**config.mk**
```make
export PLATFORM = ihp-sg13g2
export DESIGN_NAME = uart_cfg_sequencer
export DESIGN_NICKNAME = d
export VERILOG_FILES = /design/src/rtl/uart_cfg_pkg.sv /design/src/rtl/uart_quiet_detector.sv /design/src/rtl/uart_cfg_sequencer.sv
export SDC_FILE = /design/constraint.sdc
export NUM_CORES = 1
export LEC_CHECK = 0
export BUFFER_PORTS_ARGS = -buffer_cell sg13g2_buf_1
export CAP_MARGIN = 20
export CORE_ASPECT_RATIO = 0.9
export CORE_MARGIN = 22
export CORE_UTILIZATION = 35
export CTS_CLUSTER_DIAMETER = 200
export CTS_CLUSTER_SIZE = 5
export DETAILED_ROUTE_END_ITERATION = 7
export HOLD_SLACK_MARGIN = 0.05
export MAX_ROUTING_LAYER = Metal4
export SYNTH_ARGS = -nofsm -noshare
export SYNTH_HDL_FRONTEND = slang
export SYNTH_SLANG_ARGS = --single-unit
```
**constraint.sdc**
```tcl
create_clock -name clk -period 2 [get_ports clk]
set_input_delay 0.1 -clock clk [delete_from_list [all_inputs] [get_ports clk]]
set_output_delay 0.1 -clock clk [all_outputs]
set_load 0.01 [all_outputs]
```
**src/rtl/uart_cfg_pkg.sv**
```systemverilog
// Shared types for the UART line-configuration sequencer: FSM states, the
// tuner configuration record and the stop-bit legality check.
package uart_cfg_pkg;

    typedef enum logic [2:0] {
        ST_BOOT,
        ST_IDLE,
        ST_HOLD,
        ST_APPLY,
        ST_SETTLE,
        ST_DONE
    } state_e;

    typedef struct packed {
        logic [31:0] br;
        logic [1:0]  sbl;
        logic        parity_on;
        logic        seniority_h;
        logic        parity_set;
    } uart_cfg_t;

    localparam uart_cfg_t UART_CFG_DEFAULT = '{
        br:          32'd115_200,
        sbl:         2'd1,
        parity_on:   1'b0,
        seniority_h: 1'b0,
        parity_set:  1'b0
    };

    function automatic logic sbl_legal(input logic [1:0] sbl);
        return (sbl == 2'd1) || (sbl == 2'd2);
    endfunction

endpackage

```
**src/rtl/uart_quiet_detector.sv**
```systemverilog
// Counts consecutive idle cycles and total cycles while enabled; flags the
// cycle on which either count reaches its limit.
module uart_quiet_detector
#(
    parameter int unsigned QUIET_CYCLES  = 2,
    parameter int unsigned DRAIN_TIMEOUT = 1_000_000
) (
    input  logic clk,
    input  logic rst_l,
    input  logic en,
    input  logic idle,
    output logic quiet,
    output logic timeout
);

    localparam int QW = $clog2(QUIET_CYCLES + 1);
    localparam int DW = $clog2(DRAIN_TIMEOUT + 1);

    logic [QW-1:0] quiet_cnt_q;
    logic [DW-1:0] drain_cnt_q;

    // Both flags look one step ahead so the FSM can leave on the reaching cycle.
    assign quiet   = en && idle && (quiet_cnt_q == QW'(QUIET_CYCLES - 1));
    assign timeout = en && (drain_cnt_q == DW'(DRAIN_TIMEOUT - 1));

    always_ff @(posedge clk or negedge rst_l) begin
        if (!rst_l) begin
            quiet_cnt_q <= '0;
            drain_cnt_q <= '0;
        end else if (!en) begin
            quiet_cnt_q <= '0;
            drain_cnt_q <= '0;
        end else begin
            quiet_cnt_q <= idle ? quiet_cnt_q + 1'b1 : '0;
            drain_cnt_q <= drain_cnt_q + 1'b1;
        end
    end

endmodule

```
**src/rtl/uart_cfg_sequencer.sv**
```systemverilog
// Guards run-time reconfiguration of the UART tuner: validates a request,
// holds off TX, waits for a quiet line, then drives the bus and set strobe.
module uart_cfg_sequencer
    import uart_cfg_pkg::*;
#(
    parameter int unsigned CLK_FREQ      = 100_000_000,
    parameter int unsigned DEFAULT_BR    = 115_200,
    parameter int unsigned QUIET_CYCLES  = 2,
    parameter int unsigned SET_PULSE_LEN = 2,
    parameter int unsigned DRAIN_TIMEOUT = 1_000_000
) (
    input  logic        clk,
    input  logic        rst_l,
    input  logic        req_valid,
    output logic        req_ready,
    input  logic [31:0] req_br,
    input  logic [1:0]  req_sbl,
    input  logic        req_parity_on,
    input  logic        req_seniority_h,
    input  logic        req_parity_set,
    input  logic        tx_ready,
    input  logic        rx_ready,
    output logic        tx_hold,
    output logic [31:0] cfg_br,
    output logic [1:0]  cfg_sbl,
    output logic        cfg_parity_on,
    output logic        cfg_seniority_h,
    output logic        cfg_parity_set,
    output logic        set_l,
    output logic        busy,
    output logic        done,
    output logic        cfg_err,
    output logic        timeout_err
);

    if (QUIET_CYCLES < 1 || SET_PULSE_LEN < 1 || DRAIN_TIMEOUT <= QUIET_CYCLES
        || CLK_FREQ == 0) begin : g_bad_params
        $error("uart_cfg_sequencer: illegal parameter combination");
    end

    localparam int PW = (SET_PULSE_LEN > 1) ? $clog2(SET_PULSE_LEN) : 1;

    localparam uart_cfg_t BOOT_CFG = '{
        br:          32'(DEFAULT_BR),
        sbl:         UART_CFG_DEFAULT.sbl,
        parity_on:   UART_CFG_DEFAULT.parity_on,
        seniority_h: UART_CFG_DEFAULT.seniority_h,
        parity_set:  UART_CFG_DEFAULT.parity_set
    };

    state_e    state_q, state_d;
    uart_cfg_t shadow_q, shadow_d;
    uart_cfg_t cfg_q, cfg_d;
    uart_cfg_t req_cfg;
    logic [PW-1:0] pulse_cnt_q, pulse_cnt_d;
    logic boot_q, boot_d;
    logic set_l_q, tx_hold_q, req_ready_q, busy_q, done_q, cfg_err_q, timeout_err_q;
    logic set_l_d, tx_hold_d, req_ready_d, busy_d, done_d, cfg_err_d, timeout_err_d;
    logic hold_en, quiet, drain_timeout, accept;

    assign req_cfg = '{br: req_br, sbl: req_sbl, parity_on: req_parity_on,
                       seniority_h: req_seniority_h, parity_set: req_parity_set};
    assign hold_en = (state_q == ST_HOLD);
    assign accept  = req_valid && req_ready_q;

    uart_quiet_detector #(
        .QUIET_CYCLES (QUIET_CYCLES),
        .DRAIN_TIMEOUT(DRAIN_TIMEOUT)
    ) u_quiet (
        .clk    (clk),
        .rst_l  (rst_l),
        .en     (hold_en),
        .idle   (tx_ready && rx_ready),
        .quiet  (quiet),
        .timeout(drain_timeout)
    );

    always_comb begin
        state_d       = state_q;
        shadow_d      = shadow_q;
        cfg_d         = cfg_q;
        pulse_cnt_d   = '0;
        boot_d        = boot_q;
        cfg_err_d     = 1'b0;
        timeout_err_d = 1'b0;

        case (state_q)
            ST_BOOT: state_d = ST_APPLY;
            ST_IDLE: begin
                if (accept) begin
                    shadow_d = req_cfg;
                    if (req_br == 32'd0 || !sbl_legal(req_sbl)) cfg_err_d = 1'b1;
                    else                                         state_d   = ST_HOLD;
                end
            end
            ST_HOLD: begin
                // A quiet window completing on the timeout cycle still applies.
                if (quiet) begin
                    state_d = ST_APPLY;
                end else if (drain_timeout) begin
                    state_d       = ST_IDLE;
                    timeout_err_d = 1'b1;
                end
            end
            ST_APPLY: begin
                if (pulse_cnt_q == PW'(SET_PULSE_LEN - 1)) state_d     = ST_SETTLE;
                else                                       pulse_cnt_d = pulse_cnt_q + 1'b1;
            end
            ST_SETTLE: begin
                state_d = boot_q ? ST_IDLE : ST_DONE;
                boot_d  = 1'b0;
            end
            ST_DONE: state_d = ST_IDLE;
            default: state_d = ST_BOOT;
        endcase

        if (state_d == ST_APPLY && state_q != ST_APPLY) cfg_d = boot_q ? BOOT_CFG : shadow_q;

        // Outputs are registered from the next state so they line up with it.
        set_l_d     = (state_d != ST_APPLY);
        tx_hold_d   = (state_d != ST_IDLE) && (state_d != ST_DONE);
        req_ready_d = (state_d == ST_IDLE);
        busy_d      = (state_d != ST_IDLE);
        done_d      = (state_d == ST_DONE);
    end

    always_ff @(posedge clk or negedge rst_l) begin
        if (!rst_l) begin
            state_q       <= ST_BOOT;
            boot_q        <= 1'b1;
            pulse_cnt_q   <= '0;
            shadow_q      <= BOOT_CFG;
            cfg_q         <= BOOT_CFG;
            set_l_q       <= 1'b1;
            tx_hold_q     <= 1'b1;
            req_ready_q   <= 1'b0;
            busy_q        <= 1'b1;
            done_q        <= 1'b0;
            cfg_err_q     <= 1'b0;
            timeout_err_q <= 1'b0;
        end else begin
            state_q       <= state_d;
            boot_q        <= boot_d;
            pulse_cnt_q   <= pulse_cnt_d;
            shadow_q      <= shadow_d;
            cfg_q         <= cfg_d;
            set_l_q       <= set_l_d;
            tx_hold_q     <= tx_hold_d;
            req_ready_q   <= req_ready_d;
            busy_q        <= busy_d;
            done_q        <= done_d;
            cfg_err_q     <= cfg_err_d;
            timeout_err_q <= timeout_err_d;
        end
    end

    assign req_ready       = req_ready_q;
    assign tx_hold         = tx_hold_q;
    assign set_l           = set_l_q;
    assign busy            = busy_q;
    assign done            = done_q;
    assign cfg_err         = cfg_err_q;
    assign timeout_err     = timeout_err_q;
    assign cfg_br          = cfg_q.br;
    assign cfg_sbl         = cfg_q.sbl;
    assign cfg_parity_on   = cfg_q.parity_on;
    assign cfg_seniority_h = cfg_q.seniority_h;
    assign cfg_parity_set  = cfg_q.parity_set;

endmodule

```
==> results of run 1 <==
-- worst register-to-register path, stage by stage (launching register included) --
cell	delay, ps
dfrbpq_1	220
and4_2	220
and2_2	130
nand4_1	180
a221oi_1	230
nor2_1	110
buf_8	110
buf_1	180
mux2_1	180
-- routing by layer --
| layer | GRT usage | part of all wire | vias to the layer above | wire, um |
|---|---|---|---|---|
| Metal4 | 0 | 0.012 | 0 | 195 |
| Metal5 | - | 0 | - | 0 |
| Metal1 | - | - | 1699 | - |
| Metal3 | 0.0905 | 0.46 | 46 | 7260 |
| Metal2 | 0.129 | 0.53 | 1495 | 8340 |
-- area by class of cell --
cell class	count	area [um2]	share of cell area
multi-input combinational	234	2900	0.274
inverter	15	81.6	0.00771
timing repair buffer	161	1550	0.147
clock inverter	4	21.8	0.00206
clock buffer	17	749	0.0707
sequential	108	5290	0.499
-- report_power, final --
group	internal [W]	switching, W	total, W
clock network	0.00120	0.000595	0.00180
registers	0.00391	0.000237	0.00415
logic	0.00100	0.000751	0.00175
total	0.00611	0.00158	0.00770
-- flip-flops by register name, summed over array words and instances, names as in the netlist, 2 cells and up --
register / flops
u_quiet.quiet_cnt_q: 2
shadow_q: 37
cfg_sbl: 2
state_q: 3
cfg_br: 32
u_quiet.drain_cnt_q: 20
-- per-stage QoR --
step | instance area [um2] | hold WS [ps] | cells | total power (W) | worst slack (ps)
final | 10600 | 122 | 539 | 0.00770 | 155
after global routing | 10600 | 158 | 539 | 0.00802 | 22.2
after CTS | 10600 | 163 | 539 | 0.00776 | 161
after detailed placement | 9170 | 249 | 478 | 0.00589 | 233
after global placement | 9170 | 256 | 478 | 0.00586 | 241
after floorplan | 8500 | 172 | 371 | 0.00555 | 625
-- final timing paths --
| kind | startpoint | to |
|---|---|---|
| worst max-delay path | req_br[25] | cfg_parity_set |
| worst min-delay path | rst_l | cfg_br[15] |
| worst max register to register | u_quiet.drain_cnt_q[0] | cfg_parity_set |
| worst min register to register | u_quiet.quiet_cnt_q[0] | u_quiet.quiet_cnt_q[0] |
| max in group asynchronous | rst_l | cfg_br[5] |
| min in group clk | req_valid | shadow_q[3] |
-- cell usage after synthesis, types with 2 or more instances --
cell type / number
dfrbpq_1: 108
mux2_1: 69
and2_1: 46
nor2_1: 28
inv_1: 15
nor4_1: 11
xnor2_1: 11
buf_1: 10
xor2_1: 9
nand2_1: 8
nor3_1: 8
nand3_1: 6
nand4_1: 6
a21oi_1: 5
nand2b_1: 5
a221oi_1: 4
a21o_1: 3
and4_1: 3
buf_16: 3
nor2b_1: 3
and3_1: 2
-- kinds of logic after synthesis --
logic type,count (synthesis),synth area share
AND/OR/NAND/NOR,131,0.140
flip-flops,108,0.622
multiplexers,69,0.147
buffers and inverters,29,0.0369
XOR/XNOR,20,0.0341
AO/OA/AOI/OAI,14,0.0190
-- repair_timing --
action,CTS,global route
endpoints found under the hold margin,39,0
setup buffers,0,0
hold buffers,40,0
==> run summary, run 1 <==
Unrepaired setup endpoints after global routing -> false
I/O pin cnt -> 86
Clock skew -> 9.76 ps
Crit-path leading delay family -> buffers and inverters
Pin count of the biggest net entering global routing -> 17
Status -> complete, but fails checks
Total wire length -> 15.8 mm
Levels on crit path -> 10
Num tapcells -> 0
Commonest cells after routing, fill and taps aside -> buf_1 (117), dfrbpq_1 (108), mux2_1 (69), and2_1 (46), dlygate4sd3_1 (40)
Pins over their fanout limit -> 1
Slowest cell on crit path -> dlygate4sd3_1
Worst Tran Pin Value -> 372 ps
Util after Layout -> 0.449
Wire length per cell -> 29.3 um
Failing checks -> max-fanout violations
Core Footprint -> 23600 um2
Reg2reg setup slack -> 300 ps
Post-synthesis sequential area ratio -> 0.622
Leak Pwr -> 892 nW
Mapped Area -> 8500 um2
Hold Crit Class -> in -> async
Global-route usage over all layers -> 0.0746
Die height -> 192 um
Most common cell after layout, fill and taps aside -> buf_1
CTS sink count -> 108
Top cell type's share of synthesized area -> 0.622
Gate Count Post-Synth -> 371
Gpl congestion -> 0.604
Antenna viol nets, final -> 0
Setup TNS -> 0 ps
Worst path arrival time -> 2020 ps
Die width -> 208 um
Slew Viols, Final -> 0
DRT iter0 DRCs -> 88
Final min period -> 1850 ps
# fillers -> 1331
Vias -> 3240
CTS resizes -> 0
Worst-skew pair later-pin latency -> 300 ps
Yosys reg bits -> 108
CTS tree -> done
Post-route DRC -> 0
Vias/cell -> 6.01
Max_slew headroom -> 0.852
F_max -> 0.542 GHz
Power per cell area -> 727 nW/um2
Port bufs -> 85
GRT Residual Overflow -> 0
Root Buffer -> buf_8
WP data required -> 2170 ps
Post-layout net count -> 579
CTS clock-pin slew for the worst setup and hold paths -> 30 ps
Mapped Nets -> 413
Initial antenna violation count -> 0
ANT cells -> 0
Top cells by area, synth -> dfrbpq_1 (62%), mux2_1 (15%), and2_1 (4.9%), nor2_1 (2.4%), xnor2_1 (1.9%)
Max stage delay on crit path -> 360 ps
Layout cell share with drive strength beyond 1 -> 0.0427
Worst Setup End Kind -> flip-flop
Synth warn -> 1
CTS Buf Count -> 17
Die footprint -> 40000 um2
Max_cap viols -> 0
Final setup violation count -> 0
Crit path kind -> in -> reg
Main flop type after synthesis -> dfrbpq_1
H-tree levels -> 4
Worst VDD drop -> 4070 uV
Worst path most repeated cell -> buf_1
Mapped Avg Cell Area -> 22.9 um2
Final worst-path cycle share -> 0.923
Buffers & Inverters on Critical Path -> 4
Length of the first detailed-routing pass in iterations -> 4
Vias in the first global route -> 3562
Area leader, netlist -> dfrbpq_1
CP cell instances -> dlygate4sd3_1 -> buf_1 -> nor4_1 -> and4_1 -> a21o_1 -> a221oi_1 -> nor2_1 -> buf_8 -> buf_1 -> mux2_1
Synthesis-to-finish area growth -> 24.6%
Starting density of the core -> 0.361
Dpl hpwl -> 12.2 mm
First-pass GRT wire length -> 24.4 mm
Critical path launch point type -> input port
Max Fanout on Critical Path -> 8
Synth unique cells -> 29
Final hold viol count -> 0
Std-Cell Rows -> 38
Reg2reg path depth -> 8
Clock buffer depth -> 2
(Power assumes the default switching activity.)
==> run 2, diff against run 1 <==
--- a/config.mk
+++ b/config.mk
@@ -15,6 +15,7 @@
 export DETAILED_ROUTE_END_ITERATION = 7
 export HOLD_SLACK_MARGIN = 0.05
 export MAX_ROUTING_LAYER = Metal4
+export PLACE_DENSITY = 0.56
 export SYNTH_ARGS = -nofsm -noshare
 export SYNTH_HDL_FRONTEND = slang
 export SYNTH_SLANG_ARGS = --single-unit
==> run summary, run 2 (same netlist as run 1, synthesis figures left out) <==
Critical path launch point type -> input port
Final worst-path cycle share -> 0.886
Power per cell area -> 723 nW/um2
Max_slew headroom -> 0.852
Cell area after layout -> 10600 um2
Gpl congestion -> 0.613
Clock buffer depth -> 2
Final min period -> 1770 ps
CTS clock-pin slew for the worst setup and hold paths -> 30 ps
Leak Pwr -> 885 nW
CTS tree -> done
Most flops, register -> shadow_q
Max FFs per register -> 37
Util after Layout -> 0.450
Pin count of the biggest net entering global routing -> 17
Max stage delay on crit path -> 360 ps
Unrepaired setup endpoints after global routing -> false
Setup TNS -> 0 ps
Worst Setup End Kind -> flip-flop
# fillers -> 1354
Starting density of the core -> 0.361
Vias/cell -> 5.89
Length of the first detailed-routing pass in iterations -> 4
H-tree levels -> 4
Hold Crit Class -> in -> reg
Crit path kind -> in -> reg
DRT iter0 DRCs -> 86
Num tapcells -> 0
FF+latch area -> 5290 um2
Post-route DRC -> 0
First-pass GRT wire length -> 24.5 mm
ANT cells -> 0
Global-route usage over all layers -> 0.0758
Worst setup margin -> 228 ps
I/O pin cnt -> 86
Post-layout net count -> 582
Antenna viol nets, final -> 0
Slowest cell on crit path -> dlygate4sd3_1
CTS Buf Count -> 17
Synthesis-to-finish area growth -> 24.7%
Worst path arrival time -> 1950 ps
Pins over their fanout limit -> 1
Root Buffer -> buf_8
CTS sink count -> 108
Layout cell share with drive strength beyond 1 -> 0.0461
Final hold viol count -> 0
Worst VDD drop -> 18200 uV
Worst Tran Pin Value -> 372 ps
Worst path most repeated cell -> buf_1
Final setup violation count -> 0
Commonest cells after routing, fill and taps aside -> buf_1 (120), dfrbpq_1 (108), mux2_1 (69), and2_1 (46), dlygate4sd3_1 (39)
Core Footprint -> 23600 um2
Die footprint -> 40000 um2
Worst-skew pair later-pin latency -> 300 ps
Die width -> 208 um
Vias in the first global route -> 3533
Most common cell after layout, fill and taps aside -> buf_1
F_max -> 0.564 GHz
Pre-CTS WS -> 146 ps
Max Fanout on Critical Path -> 8
Failing checks -> max-fanout violations
CP cell instances -> dlygate4sd3_1 -> buf_1 -> nor4_1 -> and4_1 -> a21o_1 -> a221oi_1 -> nor2_1 -> buf_1 -> buf_2 -> mux2_1
Setup Fix Bufs, Post-CTS -> 0
Max_cap viols -> 0
Buffers & Inverters on Critical Path -> 4
Crit-path leading delay family -> buffers and inverters
Dpl hpwl -> 12.3 mm
Area of the multi-input gates -> 2910 um2
Dpl cell area -> 9190 um2
Clock skew -> 6.29 ps
Die height -> 192 um
WP data required -> 2180 ps
Std-Cell Rows -> 38
Wire length per cell -> 29.2 um
Status -> complete, but fails checks
Vias -> 3191
GRT Residual Overflow -> 0
Initial antenna violation count -> 0
Total wire length -> 15.8 mm
Slew Viols, Final -> 0
Port bufs -> 85
[run 2: path summary, 6_finish.rpt]
kind | cells after the start | endpoint | from | slack (ps)
max | 10 | cfg_br[12] | req_br[5] | 230
min | 2 | shadow_q[4] | req_sbl[1] | 60
max reg2reg | 8 | cfg_br[12] | u_quiet.drain_cnt_q[0] | 350
min reg2reg | 1 | u_quiet.quiet_cnt_q[0] | u_quiet.quiet_cnt_q[0] | 290
max in group asynchronous | 4 | shadow_q[36] | rst_l | 1200
min in group asynchronous | 1 | shadow_q[21] | rst_l | 130
[run 2: area by class of cell]
type	count	area share
timing repair buffer	164	0.146
sequential	108	0.499
multi-input combinational	234	0.274
clock inverter	4	0.00205
clock buffer	17	0.0707
inverter	15	0.00770
[run 2: metal layers]
layer | GRT usage | wire length (um) | up-vias
Metal5 | - | 0 | -
Metal4 | 0.000334 | 146 | 0
Metal3 | 0.0945 | 7660 | 47
Metal2 | 0.127 | 8040 | 1449
Metal1 | - | - | 1695
[run 2: report_power, final]
group,internal [W],switching [W]
Sequential,0.00391,0.000227
Combinational,0.000983,0.000740
Clock,0.00120,0.000597
[run 2: through the flow]
stage	hold WS, ps	power [W]	std cells
6_report	60.2	0.00766	542
5_1_grt	65.3	0.00800	542
3_3_place_gp	277	0.00584	482
3_5_place_dp	274	0.00587	482
2_1_floorplan	172	0.00555	371
4_1_cts	60.1	0.00774	542
[run 2: timing repair]
action                                  4_1_cts  5_1_grt
endpoints found under the hold margin        38        0
hold buffers                                 39        0
endpoints found under the setup margin        0       32
gates resized for setup                       0        1
==> run 3, diff against run 2 <==
--- a/config.mk
+++ b/config.mk
@@ -5,6 +5,7 @@
 export SDC_FILE = /design/constraint.sdc
 export NUM_CORES = 1
 export LEC_CHECK = 0
+export ABC_AREA = 1
 export BUFFER_PORTS_ARGS = -buffer_cell sg13g2_buf_1
 export CAP_MARGIN = 20
 export CORE_ASPECT_RATIO = 0.9
@@ -16,6 +17,7 @@
 export HOLD_SLACK_MARGIN = 0.05
 export MAX_ROUTING_LAYER = Metal4
 export PLACE_DENSITY = 0.56
+export REMOVE_ABC_BUFFERS = 1
 export SYNTH_ARGS = -nofsm -noshare
 export SYNTH_HDL_FRONTEND = slang
 export SYNTH_SLANG_ARGS = --single-unit
==> run summary, run 3 <==
CTS Buf Count -> 17
Final setup violation count -> 0
Pin count of the biggest net entering global routing -> 17
Clock skew -> 19.3 ps
Commonest cells after routing, fill and taps aside -> buf_1 (130), dfrbpq_1 (108), nand2_1 (88), o21ai_1 (46), dlygate4sd3_1 (37)
Crit path kind -> reg -> reg
Mapped Area -> 8120 um2
Yosys reg bits -> 108
Max Fanout on Critical Path -> 4
Gate Count Post-Synth -> 413
DRT iter0 DRCs -> 91
CTS tree -> done
Cell Count, Final, Fillers Out -> 590
Final min period -> 1780 ps
H-tree levels -> 4
# fillers -> 1327
Gpl congestion -> 0.658
Post-layout net count -> 630
Internal -> 0.00596 W
Pre-CTS WS -> 180 ps
Starting density of the core -> 0.353
Initial antenna violation count -> 0
Clock buffer depth -> 2
Antenna viol nets, final -> 0
Area leader, netlist -> dfrbpq_1
Worst VDD drop -> 15000 uV
Most common cell after layout, fill and taps aside -> buf_1
First-pass GRT wire length -> 24.3 mm
Leak Pwr -> 859 nW
Status -> complete, but fails checks
Die footprint -> 38600 um2
Vias/cell -> 5.66
Core Footprint -> 23000 um2
Critical path launch point type -> flip-flop
Vias in the first global route -> 3682
Top cell type's share of synthesized area -> 0.651
R2R Path Start -> u_quiet.drain_cnt_q[0]
Post-synthesis sequential area ratio -> 0.651
Sequential power share -> 0.557
Vias -> 3339
Worst Tran Pin Value -> 255 ps
Hold Path Origin -> tx_ready
Pins over their fanout limit -> 1
Power per cell area -> 733 nW/um2
I/O pin cnt -> 86
Worst setup margin -> 224 ps
Unrepaired setup endpoints after global routing -> false
ANT cells -> 0
Power Total -> 0.00765 W
Hold Crit Class -> in -> reg
Max_cap viols -> 0
Worst-skew pair later-pin latency -> 310 ps
Die width -> 205 um
WP data required -> 2180 ps
Synthesis-to-finish area growth -> 28.4%
Synth unique cells -> 26
CTS sink count -> 108
Commonest cells post-synth -> dfrbpq_1 (108), nand2_1 (89), o21ai_1 (46), mux2_1 (32), inv_1 (28)
Main flop type after synthesis -> dfrbpq_1
Worst path arrival time -> 1950 ps
Num tapcells -> 0
F_max -> 0.563 GHz
Switching Power -> 0.00169 W
Switch share -> 0.220
Max FFs per register -> 37
Post-route DRC -> 0
Post-Place Cells -> 530
Length of the first detailed-routing pass in iterations -> 4
Port bufs -> 85
Max_slew headroom -> 0.898
Global-route usage over all layers -> 0.0770
Wire length per cell -> 25.8 um
Total wire length -> 15.2 mm
Layout cell share with drive strength beyond 1 -> 0.0678
Synth warn -> 1
CTS clock-pin slew for the worst setup and hold paths -> 30 ps
Clock network fraction of total power -> 0.236
Root Buffer -> buf_8
Std-Cell Rows -> 38
GRT Residual Overflow -> 0
Logic pwr share -> 0.206
Final worst-path cycle share -> 0.888
Count leader, synth -> dfrbpq_1
Mapped Avg Cell Area -> 19.7 um2
CP Launch Point -> u_quiet.drain_cnt_q[0]
Final hold viol count -> 0
Most flops, register -> shadow_q
Die height -> 189 um
Failing checks -> max-fanout violations
Worst Setup End Kind -> flip-flop
Slew Viols, Final -> 0
Dpl hpwl -> 11.5 mm
Top cells by area, synth -> dfrbpq_1 (65%), nand2_1 (7.9%), mux2_1 (7.1%), o21ai_1 (5.1%), nor2_1 (2.1%)
-- run 3: cell types whose count changed after synthesis, moves of 7 or more --
| cell | previous run | this run |
|---|---|---|
| xor2_1 | 9 | 0 |
| inv_1 | 15 | 28 |
| xnor2_1 | 11 | 1 |
| nor3_1 | 8 | 18 |
| o21ai_1 | 1 | 46 |
| and2_1 | 46 | 4 |
| buf_2 | 0 | 7 |
| mux2_1 | 69 | 32 |
| nand2_1 | 8 | 89 |
-- run 3: cell families (layout without fill, tap and decap cells) --
group,Yosys count,after routing,share of synthesized area
XOR/XNOR,1,1,0.00179
AND/OR/NAND/NOR,177,177,0.184
multiplexers,32,32,0.0715
flip-flops,108,108,0.651
AO/OA/AOI/OAI,49,49,0.0552
buffers and inverters,46,223,0.0364
-- run 3: layer usage --
metal / wire length [um] / global-route usage / part of all wire / vias to the layer above
Metal5: 0 / - / 0 / -
Metal4: 108 / 0 / 0.0071 / 0
Metal3: 7180 / 0.0935 / 0.47 / 25
Metal2: 7930 / 0.133 / 0.52 / 1504
Metal1: - / - / - / 1810
-- run 3: final timing paths --
check,cells past startpoint,slack [ps],to
worst max-delay path,11,220,u_quiet.drain_cnt_q[19]
worst min-delay path,3,70,u_quiet.quiet_cnt_q[0]
worst max register to register,11,220,u_quiet.drain_cnt_q[19]
worst min register to register,1,260,u_quiet.quiet_cnt_q[0]
max in group asynchronous,4,1330,cfg_br[24]
min in group asynchronous,1,120,shadow_q[4]
-- run 3: what timing repair did --
| action | 4_1_cts | 5_1_grt |
|---|---|---|
| hold buffers | 37 | 0 |
| endpoints found under the hold margin | 37 | 0 |
| setup buffers | 0 | 2 |
| gates resized for setup | 0 | 6 |
| setup endpoints to repair | 0 | 24 |
-- run 3: power groups by stage --
stage	clock network [W]	logic, W	registers, W
floorplan	0	0.000904	0.00428
global placement	0	0.00152	0.00429
detailed placement	0	0.00154	0.00430
CTS	0.00185	0.00159	0.00428
global route	0.00193	0.00180	0.00433
finish	0.00181	0.00158	0.00427
-- run 3: through the flow --
stage	cell area, um2	hold WS (ps)	util	setup TNS, ps
global placement	8990	247	0.391	0
finish	10400	66.3	0.453	0
global route	10400	67.6	0.453	0
detailed placement	8990	253	0.391	0
floorplan	7980	181	-	-38560
CTS	10400	57.7	0.450	0
-- run 3: layout make-up --
type / instances / area (um2) / area share
Clock buffer: 17 / 749 / 0.0718
Clock inverter: 4 / 21.8 / 0.00209
Inverter: 28 / 152 / 0.0146
Multi-Input combinational cell: 259 / 2590 / 0.248
Sequential cell: 108 / 5290 / 0.507
Timing Repair Buffer: 174 / 1630 / 0.156
-- run 3: worst max-delay path: stages (launching register included) --
cell,delay [ps]
dfrbpq_1,200
nand2_2,80
nor3_2,130
nand4_1,170
nor3_2,150
nand3_1,180
nor3_2,170
nand3_1,200
nor3_2,180
nand2_2,90
nand2b_2,40
nor2b_2,90
